The PDK used here is IHP SG13G2 with a modified .lib file: the timing, capacitance and power values were changed, while the .lef, .gds and wire RC files are unchanged. All results below are for the modified .lib, and differ from what the original PDK gives.

==> config.mk <==
export PLATFORM = ihp-sg13g2
export DESIGN_NAME = mem_access_unit
export DESIGN_NICKNAME = d
export VERILOG_FILES = /design/src/rtl/mau_pkg.sv /design/src/rtl/mau_lane_logic.sv /design/src/rtl/mem_access_unit.sv
export SDC_FILE = /design/constraint.sdc
export NUM_CORES = 1
export LEC_CHECK = 0
export BUFFER_PORTS_ARGS = -buffer_cell sg13g2_buf_2
export CAP_MARGIN = 0
export CORE_MARGIN = 18
export CORE_UTILIZATION = 33
export DETAILED_ROUTE_END_ITERATION = 7
export GPL_ROUTABILITY_DRIVEN = 0
export LIB_FILES = /design/modified/sg13g2_stdcell_typ_1p20V_25C.lib
export SLEW_MARGIN = 25
export SYNTH_ARGS = -nofsm -noshare
export SYNTH_HDL_FRONTEND = slang
export SYNTH_HIERARCHICAL = 1
export SYNTH_SLANG_ARGS = --single-unit
==> constraint.sdc <==
create_clock -name clock -period 1.35 [get_ports clock]
set_input_delay 0.135 -clock clock [delete_from_list [all_inputs] [get_ports clock]]
set_output_delay 0.135 -clock clock [all_outputs]
set_load 0.01 [all_outputs]
==> src/rtl/mau_pkg.sv <==
// Shared encodings and helpers for the memory access unit.
// Size codes, FSM state type and the alignment rule live here so the top and lane logic agree.
package mau_pkg;

  localparam logic [1:0] SZ_BYTE = 2'b00;
  localparam logic [1:0] SZ_HALF = 2'b01;
  localparam logic [1:0] SZ_WORD = 2'b10;

  typedef enum logic [1:0] {
    ST_IDLE   = 2'b00,
    ST_READ   = 2'b01,
    ST_WRITE  = 2'b10,
    ST_FINISH = 2'b11
  } state_t;

  // Illegal size code counts as misaligned so the top has a single error test.
  function automatic logic is_misaligned(input logic [1:0] size, input logic [1:0] off);
    logic bad;
    case (size)
      SZ_BYTE: bad = 1'b0;
      SZ_HALF: bad = off[0];
      SZ_WORD: bad = (off != 2'b00);
      default: bad = 1'b1;
    endcase
    return bad;
  endfunction

endpackage

==> src/rtl/mau_lane_logic.sv <==
// Little-endian lane extraction with sign/zero extension, and sub-word merge for RMW stores.
// Purely combinational; the top registers whichever result it needs.
module mau_lane_logic
  import mau_pkg::*;
(
  input  logic [31:0] word,
  input  logic [1:0]  offset,
  input  logic [1:0]  size,
  input  logic        sign_ext,
  input  logic [31:0] wdata,
  output logic [31:0] load_val,
  output logic [31:0] store_word
);

  logic [7:0]  byte_lane;
  logic [15:0] half_lane;

  assign byte_lane = word[{offset, 3'b000} +: 8];
  assign half_lane = word[{offset[1], 4'b0000} +: 16];

  always_comb begin
    load_val   = word;
    store_word = word;
    case (size)
      SZ_BYTE: begin
        load_val = {{24{sign_ext & byte_lane[7]}}, byte_lane};
        store_word[{offset, 3'b000} +: 8] = wdata[7:0];
      end
      SZ_HALF: begin
        load_val = {{16{sign_ext & half_lane[15]}}, half_lane};
        store_word[{offset[1], 4'b0000} +: 16] = wdata[15:0];
      end
      default: store_word = wdata;
    endcase
  end

endmodule

==> src/rtl/mem_access_unit.sv <==
// CPU-side initiator turning load/store requests into word-wide RAM transactions,
// including read-modify-write for byte/halfword stores and alignment error reporting.
//
//   state     | meaning
//   ST_IDLE   | waiting for req
//   ST_READ   | address on the RAM, counting down READ_LATENCY before capture
//   ST_WRITE  | mem_write high for exactly this cycle
//   ST_FINISH | done pulse; a new req is accepted here as in IDLE
module mem_access_unit
  import mau_pkg::*;
#(
  parameter int READ_LATENCY = 1,
  parameter int ADDR_W       = 32
) (
  input  logic              clock,
  input  logic              rst_n,
  input  logic              req,
  input  logic              we,
  input  logic [1:0]        size,
  input  logic              sign_ext,
  input  logic [ADDR_W-1:0] addr,
  input  logic [31:0]       wdata,
  output logic              busy,
  output logic              done,
  output logic              err,
  output logic [31:0]       rdata,
  output logic              mem_write,
  output logic [ADDR_W-1:0] mem_address,
  output logic [31:0]       mem_wdata,
  input  logic [31:0]       mem_rdata
);

  localparam logic [1:0] CNT_LOAD = 2'(READ_LATENCY - 1);

  state_t      state, state_next;
  logic [1:0]  cnt;
  logic        we_q, sign_ext_q;
  logic [1:0]  size_q, off_q;
  logic [31:0] wdata_q;
  logic        accept, illegal, word_store;
  logic [31:0] load_val, store_word;

  assign accept     = req && (state == ST_IDLE || state == ST_FINISH);
  assign illegal    = is_misaligned(size, addr[1:0]);
  assign word_store = we && (size == SZ_WORD);

  // Lane logic works straight off mem_rdata so the result registers on the capture edge.
  mau_lane_logic u_lane (
    .word       (mem_rdata),
    .offset     (off_q),
    .size       (size_q),
    .sign_ext   (sign_ext_q),
    .wdata      (wdata_q),
    .load_val   (load_val),
    .store_word (store_word)
  );

  always_comb begin
    state_next = state;
    case (state)
      ST_IDLE, ST_FINISH: begin
        state_next = ST_IDLE;
        if (req) begin
          if (illegal)         state_next = ST_FINISH;
          else if (word_store) state_next = ST_WRITE;
          else                 state_next = ST_READ;
        end
      end
      ST_READ:  if (cnt == 2'd0) state_next = we_q ? ST_WRITE : ST_FINISH;
      ST_WRITE: state_next = ST_FINISH;
      default:  state_next = ST_IDLE;
    endcase
  end

  always_ff @(posedge clock or negedge rst_n) begin
    if (!rst_n) begin
      state       <= ST_IDLE;
      cnt         <= 2'd0;
      we_q        <= 1'b0;
      sign_ext_q  <= 1'b0;
      size_q      <= SZ_BYTE;
      off_q       <= 2'b00;
      wdata_q     <= 32'd0;
      busy        <= 1'b0;
      done        <= 1'b0;
      err         <= 1'b0;
      rdata       <= 32'd0;
      mem_write   <= 1'b0;
      mem_address <= '0;
      mem_wdata   <= 32'd0;
    end else begin
      state     <= state_next;
      busy      <= (state_next == ST_READ) || (state_next == ST_WRITE);
      done      <= (state_next == ST_FINISH);
      mem_write <= (state_next == ST_WRITE);
      err       <= accept && illegal;
      if (accept) begin
        we_q        <= we;
        size_q      <= size;
        sign_ext_q  <= sign_ext;
        off_q       <= addr[1:0];
        wdata_q     <= wdata;
        cnt         <= CNT_LOAD;
        mem_address <= {addr[ADDR_W-1:2], 2'b00};
        if (word_store && !illegal) mem_wdata <= wdata;
      end
      if (state == ST_READ) begin
        if (cnt != 2'd0) cnt       <= cnt - 2'd1;
        else if (we_q)   mem_wdata <= store_word;
        else             rdata     <= load_val;
      end
    end
  end

endmodule

==> ihp-sg13g2_excerpts/config.mk <==
# Some lines of ihp-sg13g2/config.mk
# The design's config.mk overrides what is set with ?=.
export DONT_USE_CELLS += \
sg13g2_lgcp_1 \
sg13g2_sighold \
sg13g2_slgcp_1 \
sg13g2_dfrbp_2
export IO_PLACER_V ?= Metal2
export IO_PLACER_H ?= Metal3
export CORE_MARGIN ?= 17.5
export PLACE_DENSITY ?= 0.65
export MIN_ROUTING_LAYER    ?= Metal2
export MAX_ROUTING_LAYER    ?= Metal5
==> ihp-sg13g2_excerpts/tech.lef <==
# Some lines of ihp-sg13g2/lef/sg13g2_tech.lef
LAYER Metal2
  TYPE ROUTING ;
  DIRECTION VERTICAL ;
  PITCH 0.48 ;
  WIDTH 0.20 ;
END Metal2
LAYER Metal3
  TYPE ROUTING ;
  DIRECTION HORIZONTAL ;
  PITCH 0.42 ;
  WIDTH 0.20 ;
END Metal3
LAYER Metal4
  TYPE ROUTING ;
  DIRECTION VERTICAL ;
  PITCH 0.48 ;
  WIDTH 0.20 ;
END Metal4
LAYER Metal5
  TYPE ROUTING ;
  DIRECTION HORIZONTAL ;
  PITCH 0.42 ;
  WIDTH 0.20 ;
END Metal5
# Some lines of ihp-sg13g2/lef/sg13g2_stdcell.lef
SITE CoreSite
  CLASS CORE ;
  SIZE 0.48 BY 3.78 ;
END CoreSite
==> ihp-sg13g2_excerpts/setRC.tcl <==
# Some lines of ihp-sg13g2/setRC.tcl
# kohm/um and pF/um, for estimates until the routed wires are extracted.
set_layer_rc -layer Metal2 -resistance 2.53519E-03 -capacitance 1.69121E-04
set_layer_rc -layer Metal3 -resistance 1.54329E-03 -capacitance 1.82832E-04
set_layer_rc -layer Metal4 -resistance 6.31424E-04 -capacitance 1.66454E-04
set_layer_rc -layer Metal5 -resistance 6.84051E-04 -capacitance 8.57431E-05
set_wire_rc -signal -resistance 2.07259E-03 -capacitance 1.73072E-04
set_wire_rc -clock -resistance 2.48603E-03 -capacitance 1.44812E-04
==> ihp-sg13g2_excerpts/modified/cells.lib <==
/* modified .lib (not the original values) */
/* An excerpt, not the whole library; the values are the modified ones that the flow read. It holds,
   for a selection of cell families, the type with the most instances after synthesis of the first
   run. Some cells of the worst setup path after synthesis of the first run are included. Some of
   that path's arcs have their delay table, with only the index points near the path's slews and
   loads. Of an arc's conditions, only those that set its delay on the path are kept. The other
   tables are samples, cut to their first index points. Everything else is left out. */
/* /design/modified/sg13g2_stdcell_typ_1p20V_25C.lib (modified) */
library (sg13g2_stdcell_typ_1p20V_25C) {
  delay_model : table_lookup;
  capacitive_load_unit (1,pf);
  leakage_power_unit : "1pW";
  time_unit : "1ns";
  voltage_unit : "1V";
  nom_voltage : 1.2;
  power_lut_template (POWER_7x7ds1) {
    variable_1 : input_transition_time;
    variable_2 : total_output_net_capacitance;
  }
  lu_table_template (TIMING_DELAY_7x7ds1) {
    variable_1 : input_net_transition;
    variable_2 : total_output_net_capacitance;
  }
  power_lut_template (passive_POWER_7x1ds1) {
    variable_1 : input_transition_time;
  }
  cell (sg13g2_a22oi_1) {
    area : 10.8486;
    cell_leakage_power : 222.184;
    pin (Y) {
      direction : "output";
      function : "!((A1*A2)+(B1*B2))";
      timing () {
        related_pin : "A1";
        timing_sense : negative_unate;
        timing_type : combinational;
        when : "(A2 * B1)";
        cell_rise (TIMING_DELAY_7x7ds1) {
          index_1 ("0.0186, 0.0966, 0.174");
          index_2 ("0.001, 0.0234");
          values ( \
            "0.039475, 0.135452", \
            "0.0598804, 0.159765", \
            "0.0720149, 0.180003" \
          );
        }
      }
      internal_power () {
        related_pin : "B2";
        rise_power (POWER_7x7ds1) {
          index_1 ("0.0186, 0.0966");
          index_2 ("0.001, 0.0234");
          values ( \
            "0.00309867, 0.00339127", \
            "0.00278157, 0.0031205" \
          );
        }
      }
    }
    pin (A1) {
      direction : "input";
      capacitance : 0.0037864;
    }
    pin (A2) {
      direction : "input";
      capacitance : 0.00377674;
    }
    pin (B1) {
      direction : "input";
      capacitance : 0.0037062;
    }
    pin (B2) {
      direction : "input";
      capacitance : 0.00367878;
    }
  }
  cell (sg13g2_and2_1) {
    area : 9.072;
    cell_leakage_power : 231.185;
    pin (X) {
      direction : "output";
      function : "(A*B)";
      timing () {
        related_pin : "A";
        timing_sense : positive_unate;
        timing_type : combinational;
        cell_rise (TIMING_DELAY_7x7ds1) {
          index_1 ("0.0186, 0.0966");
          index_2 ("0.001, 0.0234, 0.039");
          values ( \
            "0.0755791, 0.153993, 0.203815", \
            "0.112275, 0.191799, 0.241534" \
          );
        }
      }
    }
    pin (A) {
      direction : "input";
      capacitance : 0.00259341;
    }
    pin (B) {
      direction : "input";
      capacitance : 0.00258684;
    }
  }
  cell (sg13g2_buf_16) {
    area : 45.36;
    pin (X) {
      direction : "output";
      function : "A";
      timing () {
        related_pin : "A";
        timing_sense : positive_unate;
        timing_type : combinational;
        cell_fall (TIMING_DELAY_7x7ds1) {
          index_1 ("0.0186, 0.0966");
          index_2 ("0.001, 0.3744");
          values ( \
            "0.0675415, 0.138629", \
            "0.107168, 0.17964" \
          );
        }
      }
    }
    pin (A) {
      direction : "input";
      capacitance : 0.0168794;
    }
  }
  cell (sg13g2_buf_2) {
    area : 9.072;
    cell_leakage_power : 154.313;
    pin (X) {
      direction : "output";
      function : "A";
    }
    pin (A) {
      direction : "input";
      capacitance : 0.00259307;
    }
  }
  cell (sg13g2_dfrbpq_1) {
    area : 48.9888;
    cell_leakage_power : 520.726;
    pin (Q) {
      direction : "output";
      function : "IQ";
      timing () {
        related_pin : "CLK";
        timing_sense : non_unate;
        timing_type : rising_edge;
        cell_rise (TIMING_DELAY_7x7ds1) {
          index_1 ("0.0186, 0.0966, 0.174");
          index_2 ("0.001, 0.0234");
          values ( \
            "0.112545, 0.15952", \
            "0.139596, 0.186985", \
            "0.158077, 0.20538" \
          );
        }
      }
    }
    pin (CLK) {
      direction : "input";
      capacitance : 0.0034344;
      internal_power () {
        rise_power (passive_POWER_7x1ds1) {
          index_1 ("0.0186, 0.0966, 0.174");
          values ( \
            "0.0162388, 0.0156709, 0.0157097" \
          );
        }
      }
    }
    pin (D) {
      direction : "input";
      capacitance : 0.00176033;
    }
    pin (RESET_B) {
      direction : "input";
      capacitance : 0.00630746;
    }
    ff (IQ,IQN) {
      clear : "RESET_B'";
      clocked_on : "CLK";
      next_state : "D";
    }
  }
  cell (sg13g2_inv_1) {
    area : 5.4432;
    cell_leakage_power : 51.6626;
    pin (Y) {
      direction : "output";
      function : "!(A)";
      timing () {
        related_pin : "A";
        timing_sense : negative_unate;
        timing_type : combinational;
        cell_rise (TIMING_DELAY_7x7ds1) {
          index_1 ("0.0186, 0.0966");
          index_2 ("0.001, 0.0234, 0.039");
          values ( \
            "0.0141896, 0.0585789, 0.0884145", \
            "0.027485, 0.0878915, 0.118916" \
          );
        }
      }
    }
    pin (A) {
      direction : "input";
      capacitance : 0.00352696;
    }
  }
  cell (sg13g2_mux2_1) {
    area : 18.144;
    cell_leakage_power : 258.656;
    pin (X) {
      direction : "output";
      function : "(!S*A0)+(S*A1)";
      timing () {
        related_pin : "S";
        timing_sense : positive_unate;
        timing_type : combinational;
        when : "(!A0 * A1)";
        cell_fall (TIMING_DELAY_7x7ds1) {
          index_1 ("0.0186, 0.0966");
          index_2 ("0.001, 0.0234");
          values ( \
            "0.0790086, 0.127095", \
            "0.101266, 0.149519" \
          );
        }
      }
      internal_power () {
        related_pin : "S";
        rise_power (POWER_7x7ds1) {
          index_1 ("0.0186, 0.0966");
          index_2 ("0.001, 0.0234");
          values ( \
            "0.00989368, 0.0103085", \
            "0.00979412, 0.0101879" \
          );
        }
      }
    }
    pin (A0) {
      direction : "input";
      capacitance : 0.00314202;
    }
    pin (A1) {
      direction : "input";
      capacitance : 0.00325961;
    }
    pin (S) {
      direction : "input";
      capacitance : 0.00570685;
    }
  }
  cell (sg13g2_nand2_1) {
    area : 7.2576;
    cell_leakage_power : 106.432;
    pin (Y) {
      direction : "output";
      function : "!(A*B)";
      timing () {
        related_pin : "A";
        timing_sense : negative_unate;
        timing_type : combinational;
        cell_rise (TIMING_DELAY_7x7ds1) {
          index_1 ("0.0186, 0.0966, 0.174");
          index_2 ("0.001, 0.0234, 0.039");
          values ( \
            "0.0233995, 0.0894661, 0.133999", \
            "0.0450168, 0.133398, 0.17952", \
            "0.0558047, 0.168207, 0.219837" \
          );
        }
      }
    }
    pin (A) {
      direction : "input";
      capacitance : 0.00409802;
    }
    pin (B) {
      direction : "input";
      capacitance : 0.00422893;
    }
  }
  cell (sg13g2_nor2b_2) {
    area : 12.7008;
    pin (Y) {
      direction : "output";
      function : "!(A+!B_N)";
      timing () {
        related_pin : "B_N";
        timing_sense : positive_unate;
        timing_type : combinational;
        cell_rise (TIMING_DELAY_7x7ds1) {
          index_1 ("0.0186, 0.0966");
          index_2 ("0.001, 0.0468");
          values ( \
            "0.0777717, 0.211842", \
            "0.115418, 0.249606" \
          );
        }
      }
    }
    pin (A) {
      direction : "input";
      capacitance : 0.00754329;
    }
    pin (B_N) {
      direction : "input";
      capacitance : 0.00356503;
    }
  }
  cell (sg13g2_nor4_1) {
    area : 10.8864;
    cell_leakage_power : 134.678;
    pin (Y) {
      direction : "output";
      function : "!(A+B+C+D)";
    }
    pin (A) {
      direction : "input";
      capacitance : 0.00397238;
    }
    pin (B) {
      direction : "input";
      capacitance : 0.00399399;
    }
    pin (C) {
      direction : "input";
      capacitance : 0.0039532;
    }
    pin (D) {
      direction : "input";
      capacitance : 0.00376734;
    }
  }
  cell (sg13g2_o21ai_1) {
    area : 9.072;
    cell_leakage_power : 206.423;
    pin (Y) {
      direction : "output";
      function : "!((A1+A2)*B1)";
      timing () {
        related_pin : "B1";
        timing_sense : negative_unate;
        timing_type : combinational;
        when : "(!A1 * A2)";
        cell_fall (TIMING_DELAY_7x7ds1) {
          index_1 ("0.0186, 0.0966");
          index_2 ("0.001, 0.0234");
          values ( \
            "0.024426, 0.100337", \
            "0.041055, 0.131924" \
          );
        }
      }
    }
    pin (A1) {
      direction : "input";
      capacitance : 0.00354013;
    }
    pin (A2) {
      direction : "input";
      capacitance : 0.00350763;
    }
    pin (B1) {
      direction : "input";
      capacitance : 0.00337011;
    }
  }
  cell (sg13g2_or4_1) {
    area : 14.5152;
    cell_leakage_power : 212.226;
    pin (X) {
      direction : "output";
      function : "(A+B+C+D)";
      timing () {
        related_pin : "A";
        timing_sense : positive_unate;
        timing_type : combinational;
        cell_rise (TIMING_DELAY_7x7ds1) {
          index_1 ("0.0186, 0.0966");
          index_2 ("0.001, 0.0234, 0.039");
          values ( \
            "0.0682255, 0.138563, 0.18319", \
            "0.111736, 0.181919, 0.226561" \
          );
        }
      }
    }
    pin (A) {
      direction : "input";
      capacitance : 0.00346772;
    }
    pin (B) {
      direction : "input";
      capacitance : 0.00334618;
    }
    pin (C) {
      direction : "input";
      capacitance : 0.00330228;
    }
    pin (D) {
      direction : "input";
      capacitance : 0.00319227;
    }
  }
  cell (sg13g2_tielo) {
    area : 7.2576;
    cell_leakage_power : 46.8569;
    pin (L_LO) {
      direction : "output";
      function : "0";
    }
  }
  cell (sg13g2_xor2_1) {
    area : 14.5152;
    cell_leakage_power : 306.796;
    pin (X) {
      direction : "output";
      function : "(A^B)";
      timing () {
        related_pin : "A";
        timing_sense : non_unate;
        timing_type : combinational;
        cell_rise (TIMING_DELAY_7x7ds1) {
          index_1 ("0.0186, 0.0966, 0.174");
          index_2 ("0.001, 0.0234, 0.039");
          values ( \
            "0.0640116, 0.207827, 0.306326", \
            "0.0952002, 0.243906, 0.342725", \
            "0.114287, 0.274277, 0.373923" \
          );
        }
      }
    }
    pin (A) {
      direction : "input";
      capacitance : 0.00608999;
    }
    pin (B) {
      direction : "input";
      capacitance : 0.00544375;
    }
  }
}
Results with the modified .lib:
### The excerpt's cells in the synthesized netlist of the first run

Instances and area:

| cell | number | total area (um2) |
|---|---|---|
| dfrbpq_1 | 140 | 6858.4 |
| mux2_1 | 131 | 2376.9 |
| inv_1 | 79 | 430.0 |
| o21ai_1 | 70 | 635.0 |
| a22oi_1 | 67 | 726.9 |
| nor4_1 | 33 | 359.3 |
| buf_2 | 22 | 199.6 |
| nand2_1 | 20 | 145.2 |
| and2_1 | 5 | 45.4 |
| buf_16 | 3 | 136.1 |
| nor2b_2 | 3 | 38.1 |
| or4_1 | 1 | 14.5 |
| xor2_1 | 1 | 14.5 |
| tielo | 1 | 7.3 |
| types not in the excerpt (21) | 143 | 1671.1 |
| all cells | 719 | 13658.1 |

### Cell delays on the worst setup path before layout of the first run

Ideal clock, no wire load.

| launch | value |
|---|---|
| path type | reg-to-reg |
| launch clock arrival | 0.0000 ns |

Arcs:

| cell | timing arc | edge in and out | input transition (ns) | fanout | load (pF) | cell delay (ns) | arrival at the output (ns) |
|---|---|---|---|---|---|---|---|
| dfrbpq_1 | CLK->Q | rise->rise | 0.0000 | 2 | 0.0119 | 0.1290 | 0.1290 |
| buf_8 | A->X | rise->rise | 0.0426 | 7 | 0.0305 | 0.0846 | 0.2136 |
| nor2b_2 | B_N->Y | rise->rise | 0.0317 | 10 | 0.0441 | 0.2102 | 0.4238 |
| o21ai_1 | A2->Y | rise->fall | 0.1943 | 1 | 0.0035 | 0.0731 | 0.4969 |
| buf_4 | A->X | fall->fall | 0.0426 | 7 | 0.0406 | 0.1086 | 0.6056 |
| buf_16 | A->X | fall->fall | 0.0490 | 10 | 0.0534 | 0.0930 | 0.6986 |
| mux2_1 | S->X | fall->fall | 0.0287 | 1 | 0.0038 | 0.0880 | 0.7865 |
| a22oi_1 | A1->Y | fall->rise | 0.0278 | 1 | 0.0035 | 0.0525 | 0.8390 |
| o21ai_1 | B1->Y | rise->fall | 0.0556 | 1 | 0.0018 | 0.0352 | 0.8742 |

| end of the path | value |
|---|---|
| arrival | 0.8742 ns |
| required time | 1.2640 ns |
| path slack | 0.3898 ns |

Results with the modified .lib:
==> flow_metrics.py, run 1 <==
metrics = {
    "routing": {
        "postRouteWirelength_mm": 35.6,
        "drtPass1Iterations": 4,
        "vias_per_cell": 6.06,
        "num_vias": 6738,
        "drt-wirelength-per-cell_um": 32.1,
        "postRouteAntennaNets": 0,
        "drcViolationCount": 0,
        "drt-initial-drc-count": 360,
    },
    "global_route": {
        "track_usage": 0.0816,
        "overflow": 0,
        "grt_pass1_vias": 7120,
        "grt_max_degree": 17,
        "grt_pass1_wl_mm": 52.7,
        "antenna_found_initial": 0,
    },
    "timing": {
        "rsz0062_at_grt": "no",
        "finalCritPeriodShare": 0.904,
        "slew_headroom": 0.865,
        "tightestPinTransition_ps": 338,
        "hold_viol_final": 0,
        "period_minus_slack_ps": 1220,
        "fanout_violations": 1,
        "final.setup.tns_ps": 0,
        "setup_viol": 0,
        "skew_ps": 9.64,
        "fmax_ghz": 0.820,
        "slew_violations": 0,
    },
    "layout": {
        "final_area_um2": 18500,
        "area_delta_synth_final_pct": 35.2,
        "final_nets": 1205,
        "antenna_cells": 0,
        "drive_gt1_frac": 0.266,
        "fin_util": 0.454,
    },
    "power": {
        "p_leak_nw": 1300,
        "power_density_nw_per_um2": 1660,
        "peakVddDrop_uv": 33200,
    },
    "critical_path": {
        "path_class": "reg -> reg",
        "critPathLaunchType": "flop",
        "required_ps": 1660,
        "crit_arrival_ps": 1530,
        "critPathCaptureType": "flop",
        "worst-path-max-fanout": 8,
    },
    "placement": {
        "hpwl_mm": 28.1,
        "port_buffers": 200,
        "placed_area_um2": 15600,
    },
    "yosys": {
        "yosysWarningCount": 4,
        "synth.top_cell.area_share": 0.502,
        "syn_area_per_cell_um2": 19.0,
        "syn_inst": 719,
        "synth-seq-cells": 140,
        "yosysTopAreaCell": "dfrbpq_1",
        "synthFlopType": "dfrbpq_1",
        "synth.most_common_cell": "dfrbpq_1",
        "netlist_area_um2": 13700,
        "synth_cell_type_count": 35,
        "synth_area_leaders": "dfrbpq_1 50%, mux2_1 17%, a22oi_1 5.3%",
        "ys_top_cells_by_count": "140 x dfrbpq_1, 131 x mux2_1, 79 x inv_1",
        "ys_seq_area_frac": 0.502,
    },
    "run_status": {
        "status": "finished, violations left",
        "violations": "max-fanout violations",
    },
    "clock_network": {
        "clock_latency_ps": 400,
        "htreeDepth": 5,
        "cts_buffers": 49,
        "ctsLongestPathBuffers": 3,
        "cts.sinks": 140,
        "cts_tree": "built",
        "cts_root_buf": "buf_8",
        "path_clk_slew_ps": 30,
    },
    "floorplan": {
        "num_tap_cells": 0,
        "dieArea_um2": 57300,
        "coreArea_um2": 40700,
        "die_w_um": 239,
        "row_count": 53,
        "ios": 203,
        "die_h_um": 239,
        "initial_core_util": 0.336,
    },
    "flow_run": {
        "cap_violations": 0,
    },
    "hold_path": {
        "hold_path_class": "in -> reg",
    },
}
[worst max-delay path, stage by stage (launching register included)]
cell,delay [ps]
dfrbpq_1,160
xor2_1,280
buf_1,220
buf_1,250
nor4_1,100
a22oi_1,70
o21ai_1,50
[cells by family after synthesis]
family | after synthesis | share of synthesized area
compound gates | 177 | 0.137
other cells | 1 | 0.000531
buf+inv | 142 | 0.0979
flops | 140 | 0.502
xor+xnor | 1 | 0.00106
simple gates | 127 | 0.0874
mux | 131 | 0.174
[path summary, 6_finish.rpt]
kind | start | endpoint | slack, ps | depth (start not counted)
max in group asynchronous | rst_n | mem_address[7]$_DFFE_PN0P_ | 500 | 4
min in group asynchronous | rst_n | wdata_q[30]$_DFFE_PN0P_ | 390 | 2
min | mem_rdata[7] | rdata[7]$_DFFE_PN0P_ | 20 | 4
max reg2reg | state[1]$_DFF_PN0_ | mem_wdata[29]$_DFF_PN0_ | 130 | 6
min reg2reg | mem_wdata[20]$_DFF_PN0_ | mem_wdata[20]$_DFF_PN0_ | 210 | 2
max | state[1]$_DFF_PN0_ | mem_wdata[29]$_DFF_PN0_ | 130 | 6
[placed cells by master, fill, tap and decap left out, types with 3 or more instances in the layout]
cell type and n:
a221oi_1 8, dfrbpq_1 140, o21ai_1 70, buf_8 39, a21o_1 25, buf_4 3
buf_1 77, nor4_1 32, dlygate4sd3_1 82, nand2b_1 16, nor3_1 6, nand3_1 4
a22oi_1 67, nor2b_1 8, nor2b_2 3, inv_1 91, nor2_1 20, buf_2 224
a21oi_1 5, mux2_1 131, nand2_1 20, and2_1 5, buf_16 16
[per-layer routing]
metal	up-vias	wire, µm	track usage	part of all wire
Metal3	151	16200	0.132	0.46
Metal4	0	805	0	0.023
Metal1	3432	-	-	-
Metal5	-	0	0	0
Metal2	3155	18600	0.202	0.52
[layout make-up]
| class | count | area (µm²) |
|---|---|---|
| tie cells | 2 | 14.5 |
| multi-input cells | 436 | 5470 |
| clock buffers | 49 | 1500 |
| fillers | 2398 | 22200 |
| clock inverters | 12 | 65.3 |
| inverters | 81 | 445 |
| flip-flops and latches | 140 | 6860 |
| repair buffers | 392 | 4120 |
[timing repair]
item | in CTS | in global routing
hold endpoints to repair | 105 | 6
endpoints found under the setup margin | 0 | 2
hold buffers | 76 | 6
setup buffers | 0 | 0
resized for setup | 0 | 1
[state kept, by name (all words and copies together), names as in the netlist, 2 cells and up]
signal,count
mem_address,30
cnt,2
wdata_q,32
rdata,32
off_q,2
state,2
mem_wdata,32
size_q,2
[metrics by stage]
| stage | setup slack (ps) | instances | hold WS, ps | power [mW] |
|---|---|---|---|---|
| 2_1_floorplan | 390 | 720 | 205 | 19.9 |
| 3_3_place_gp | 122 | 969 | 210 | 22.5 |
| 3_5_place_dp | 81.8 | 969 | 210 | 22.6 |
| 4_1_cts | 75.8 | 1106 | 0.671 | 30.8 |
| 5_1_grt | 37.1 | 1112 | 0.583 | 31.9 |
| 6_report | 130 | 1112 | 22.9 | 30.7 |
[where the power goes]
| part | total (mW) | switching [mW] | internal [mW] |
|---|---|---|---|
| clock | 7.93 | 1.63 | 6.30 |
| sequential | 13.4 | 0.908 | 12.4 |
| combinational | 9.44 | 3.99 | 5.45 |
(Power assumes the default switching activity.)
==> run 2, diff against run 1 <==
ABC_AREA = 1   (was unset)
GPL_TIMING_DRIVEN = 0   (was unset)
Results with the modified .lib:
==> run 2 against run 1 <==
The run still ends with max-fanout violations unresolved; critical path depth is 6 higher; routed wire length is 8.3% higher; power is 0.85% higher; maximum frequency is 6.2% lower; sequential power hardly changed; count of clock-buffer cells in the layout stayed put.
==> flow_metrics.py, run 2 <==
metrics = {
    "clock_network": {
        "ctsLongestPathBuffers": 3,
        "htreeDepth": 5,
        "cts.sinks": 140,
        "path_clk_slew_ps": 30,
        "cts_buffers": 49,
        "clock_latency_ps": 400,
        "cts_tree": "built",
        "cts_root_buf": "buf_8",
    },
    "timing": {
        "finalCritPeriodShare": 0.963,
        "setup_viol": 0,
        "period_minus_slack_ps": 1300,
        "setup_slack_ps": 50.3,
        "fmax_ghz": 0.769,
        "final.setup.tns_ps": 0,
        "fanout_violations": 1,
        "skew_ps": 15.5,
        "hold_viol_final": 0,
        "rsz0062_at_grt": "no",
        "hold_slack_ps": 31.6,
        "slew_violations": 0,
        "slew_headroom": 0.872,
        "tightestPinTransition_ps": 321,
    },
    "floorplan": {
        "row_count": 52,
        "num_tap_cells": 0,
        "die_w_um": 236,
        "coreArea_um2": 39200,
        "initial_core_util": 0.337,
        "ios": 203,
        "die_h_um": 236,
        "dieArea_um2": 55900,
    },
    "layout": {
        "final_cells": 1182,
        "area_delta_synth_final_pct": 40.3,
        "fillers": 2316,
        "final_cell_mix": "228 x buf_2, 138 x dfrbpq_1, 135 x inv_1",
        "final_nets": 1275,
        "antenna_cells": 0,
        "final_common_cell": "buf_2",
        "top_regs": "mem_wdata: 32 flops, rdata: 32 flops, wdata_q: 32 flops",
        "drive_gt1_frac": 0.307,
    },
    "yosys": {
        "yosysTopAreaCell": "dfrbpq_1",
        "synth-seq-cells": 140,
        "netlist_area_um2": 13200,
        "syn_area_per_cell_um2": 17.1,
        "yosysWarningCount": 4,
        "syn_inst": 775,
        "synth.most_common_cell": "dfrbpq_1",
        "synthFlopType": "dfrbpq_1",
        "ys_top_cells_by_count": "140 x dfrbpq_1, 123 x inv_1, 102 x mux2_1",
        "synth_area_leaders": "dfrbpq_1 52%, mux2_1 14%, nand2_1 5.1%",
        "ys_seq_area_frac": 0.518,
        "synth.top_cell.area_share": 0.518,
        "synth_cell_type_count": 24,
    },
    "routing": {
        "vias_per_cell": 5.78,
        "drtPass1Iterations": 4,
        "drt-wirelength-per-cell_um": 32.7,
        "postRouteAntennaNets": 0,
        "drt-initial-drc-count": 441,
        "postRouteWirelength_mm": 38.6,
        "num_vias": 6836,
        "drcViolationCount": 0,
    },
    "global_route": {
        "antenna_found_initial": 0,
        "grt_pass1_wl_mm": 55.6,
        "overflow": 0,
        "track_usage": 0.0902,
        "grt_pass1_vias": 7286,
        "grt_max_degree": 17,
    },
    "hold_path": {
        "hold_path_class": "in -> reg",
        "hold_path_end": "cnt[0]$_DFF_PN0_",
        "min-delay-start": "req",
        "holdPathStages": 5,
    },
    "run_status": {
        "violations": "max-fanout violations",
        "status": "finished, violations left",
    },
    "placement": {
        "hpwl_mm": 29.8,
        "port_buffers": 200,
        "dp_cells": 1043,
        "dpl_worst_slack_ps": -585,
    },
    "critical_path": {
        "rr_endpoint": "mem_wdata[30]$_DFF_PN0_",
        "r2r_cells": 12,
        "required_ps": 1660,
        "path_class": "reg -> reg",
        "critPathCaptureType": "flop",
        "rr_startpoint": "off_q[1]$_DFFE_PN0P_",
        "crit_arrival_ps": 1610,
        "critPathLaunchType": "flop",
        "r2r_slack_ps": 50,
        "worst-path-max-fanout": 8,
    },
    "flow_run": {
        "cap_violations": 0,
    },
    "power": {
        "peakVddDrop_uv": 40300,
        "power_density_nw_per_um2": 1670,
        "p_leak_nw": 1220,
    },
}
==> run 2: worst max-delay path: stages, from the launching register on <==
cell and delay (ps):
dfrbpq_1 160, buf_8 100, buf_4 100, buf_2 110, buf_4 110, nor2_2 90
buf_4 160, a22oi_1 50, nand3b_1 60, inv_1 30, nor3_1 140, a21oi_2 60
o21ai_1 40
==> run 2: kinds of logic (layout without fill, tap and decap cells) <==
group / after synthesis / count (layout) / share of synthesized area
other cells: 1 / 2 / 0.000548
buf+inv: 170 / 576 / 0.0923
flops: 140 / 140 / 0.518
simple gates: 203 / 203 / 0.128
mux: 102 / 102 / 0.140
compound gates: 159 / 159 / 0.122
==> run 2: per-layer routing <==
metal   up-vias  track usage  routed length [µm]  part of all wire
Metal1     3492            -                   -                 -
Metal2     3124        0.215               19700              0.51
Metal3      214        0.150               17600              0.46
Metal4        6      0.00164                1250             0.032
Metal5        -            0                  70            0.0018
==> run 2: where the power goes <==
| part | internal [mW] | switching [mW] | total, mW |
|---|---|---|---|
| registers | 12.3 | 0.893 | 13.2 |
| logic | 5.40 | 4.43 | 9.82 |
| clock network | 6.30 | 1.64 | 7.93 |
| total | 24.0 | 6.96 | 31.0 |
==> run 2: worst max-delay path by stage <==
stage | slack [ps] | from | end | cells past startpoint
after floorplan | 250 | size_q[1]$_DFFE_PN0P_ | mem_wdata[12]$_DFF_PN0_ | 11
after global placement | -1060 | rst_n | mem_wdata[22]$_DFF_PN0_ | 1
after detailed placement | -580 | size_q[1]$_DFFE_PN0P_ | mem_wdata[12]$_DFF_PN0_ | 14
after CTS | 8 | off_q[1]$_DFFE_PN0P_ | mem_wdata[19]$_DFF_PN0_ | 12
after global routing | 1 | size_q[1]$_DFFE_PN0P_ | mem_wdata[8]$_DFF_PN0_ | 13
final | 50 | off_q[1]$_DFFE_PN0P_ | mem_wdata[30]$_DFF_PN0_ | 12
==> run 2: layout make-up <==
cell class                      count  area [µm²]  share of cell area
Buffer                             41         521              0.0280
Clock buffer                       49        1500              0.0809
Clock inverter                     12        65.3             0.00351
Inverter                          129         713              0.0384
Multi-Input combinational cell    464        5260               0.283
Sequential cell                   140        6860               0.369
Tie cell                            2        14.5            0.000781
Timing Repair Buffer              345        3640               0.196
==> run 2: stage by stage <==
stage	cell area (µm²)	total power, mW	util
final	18600	31.0	0.474
after global routing	18600	32.1	0.474
after CTS	18500	30.8	0.470
after detailed placement	15600	22.3	0.396
after global placement	15100	21.8	0.384
after floorplan	13300	18.7	-
==> run 2: what timing repair did <==
item	4_1_cts	5_1_grt
hold buffers	70	0
setup buffers	6	2
pin swaps	3	6
hold endpoints to repair	102	0
setup endpoints to repair	91	73
gates resized for setup	33	26
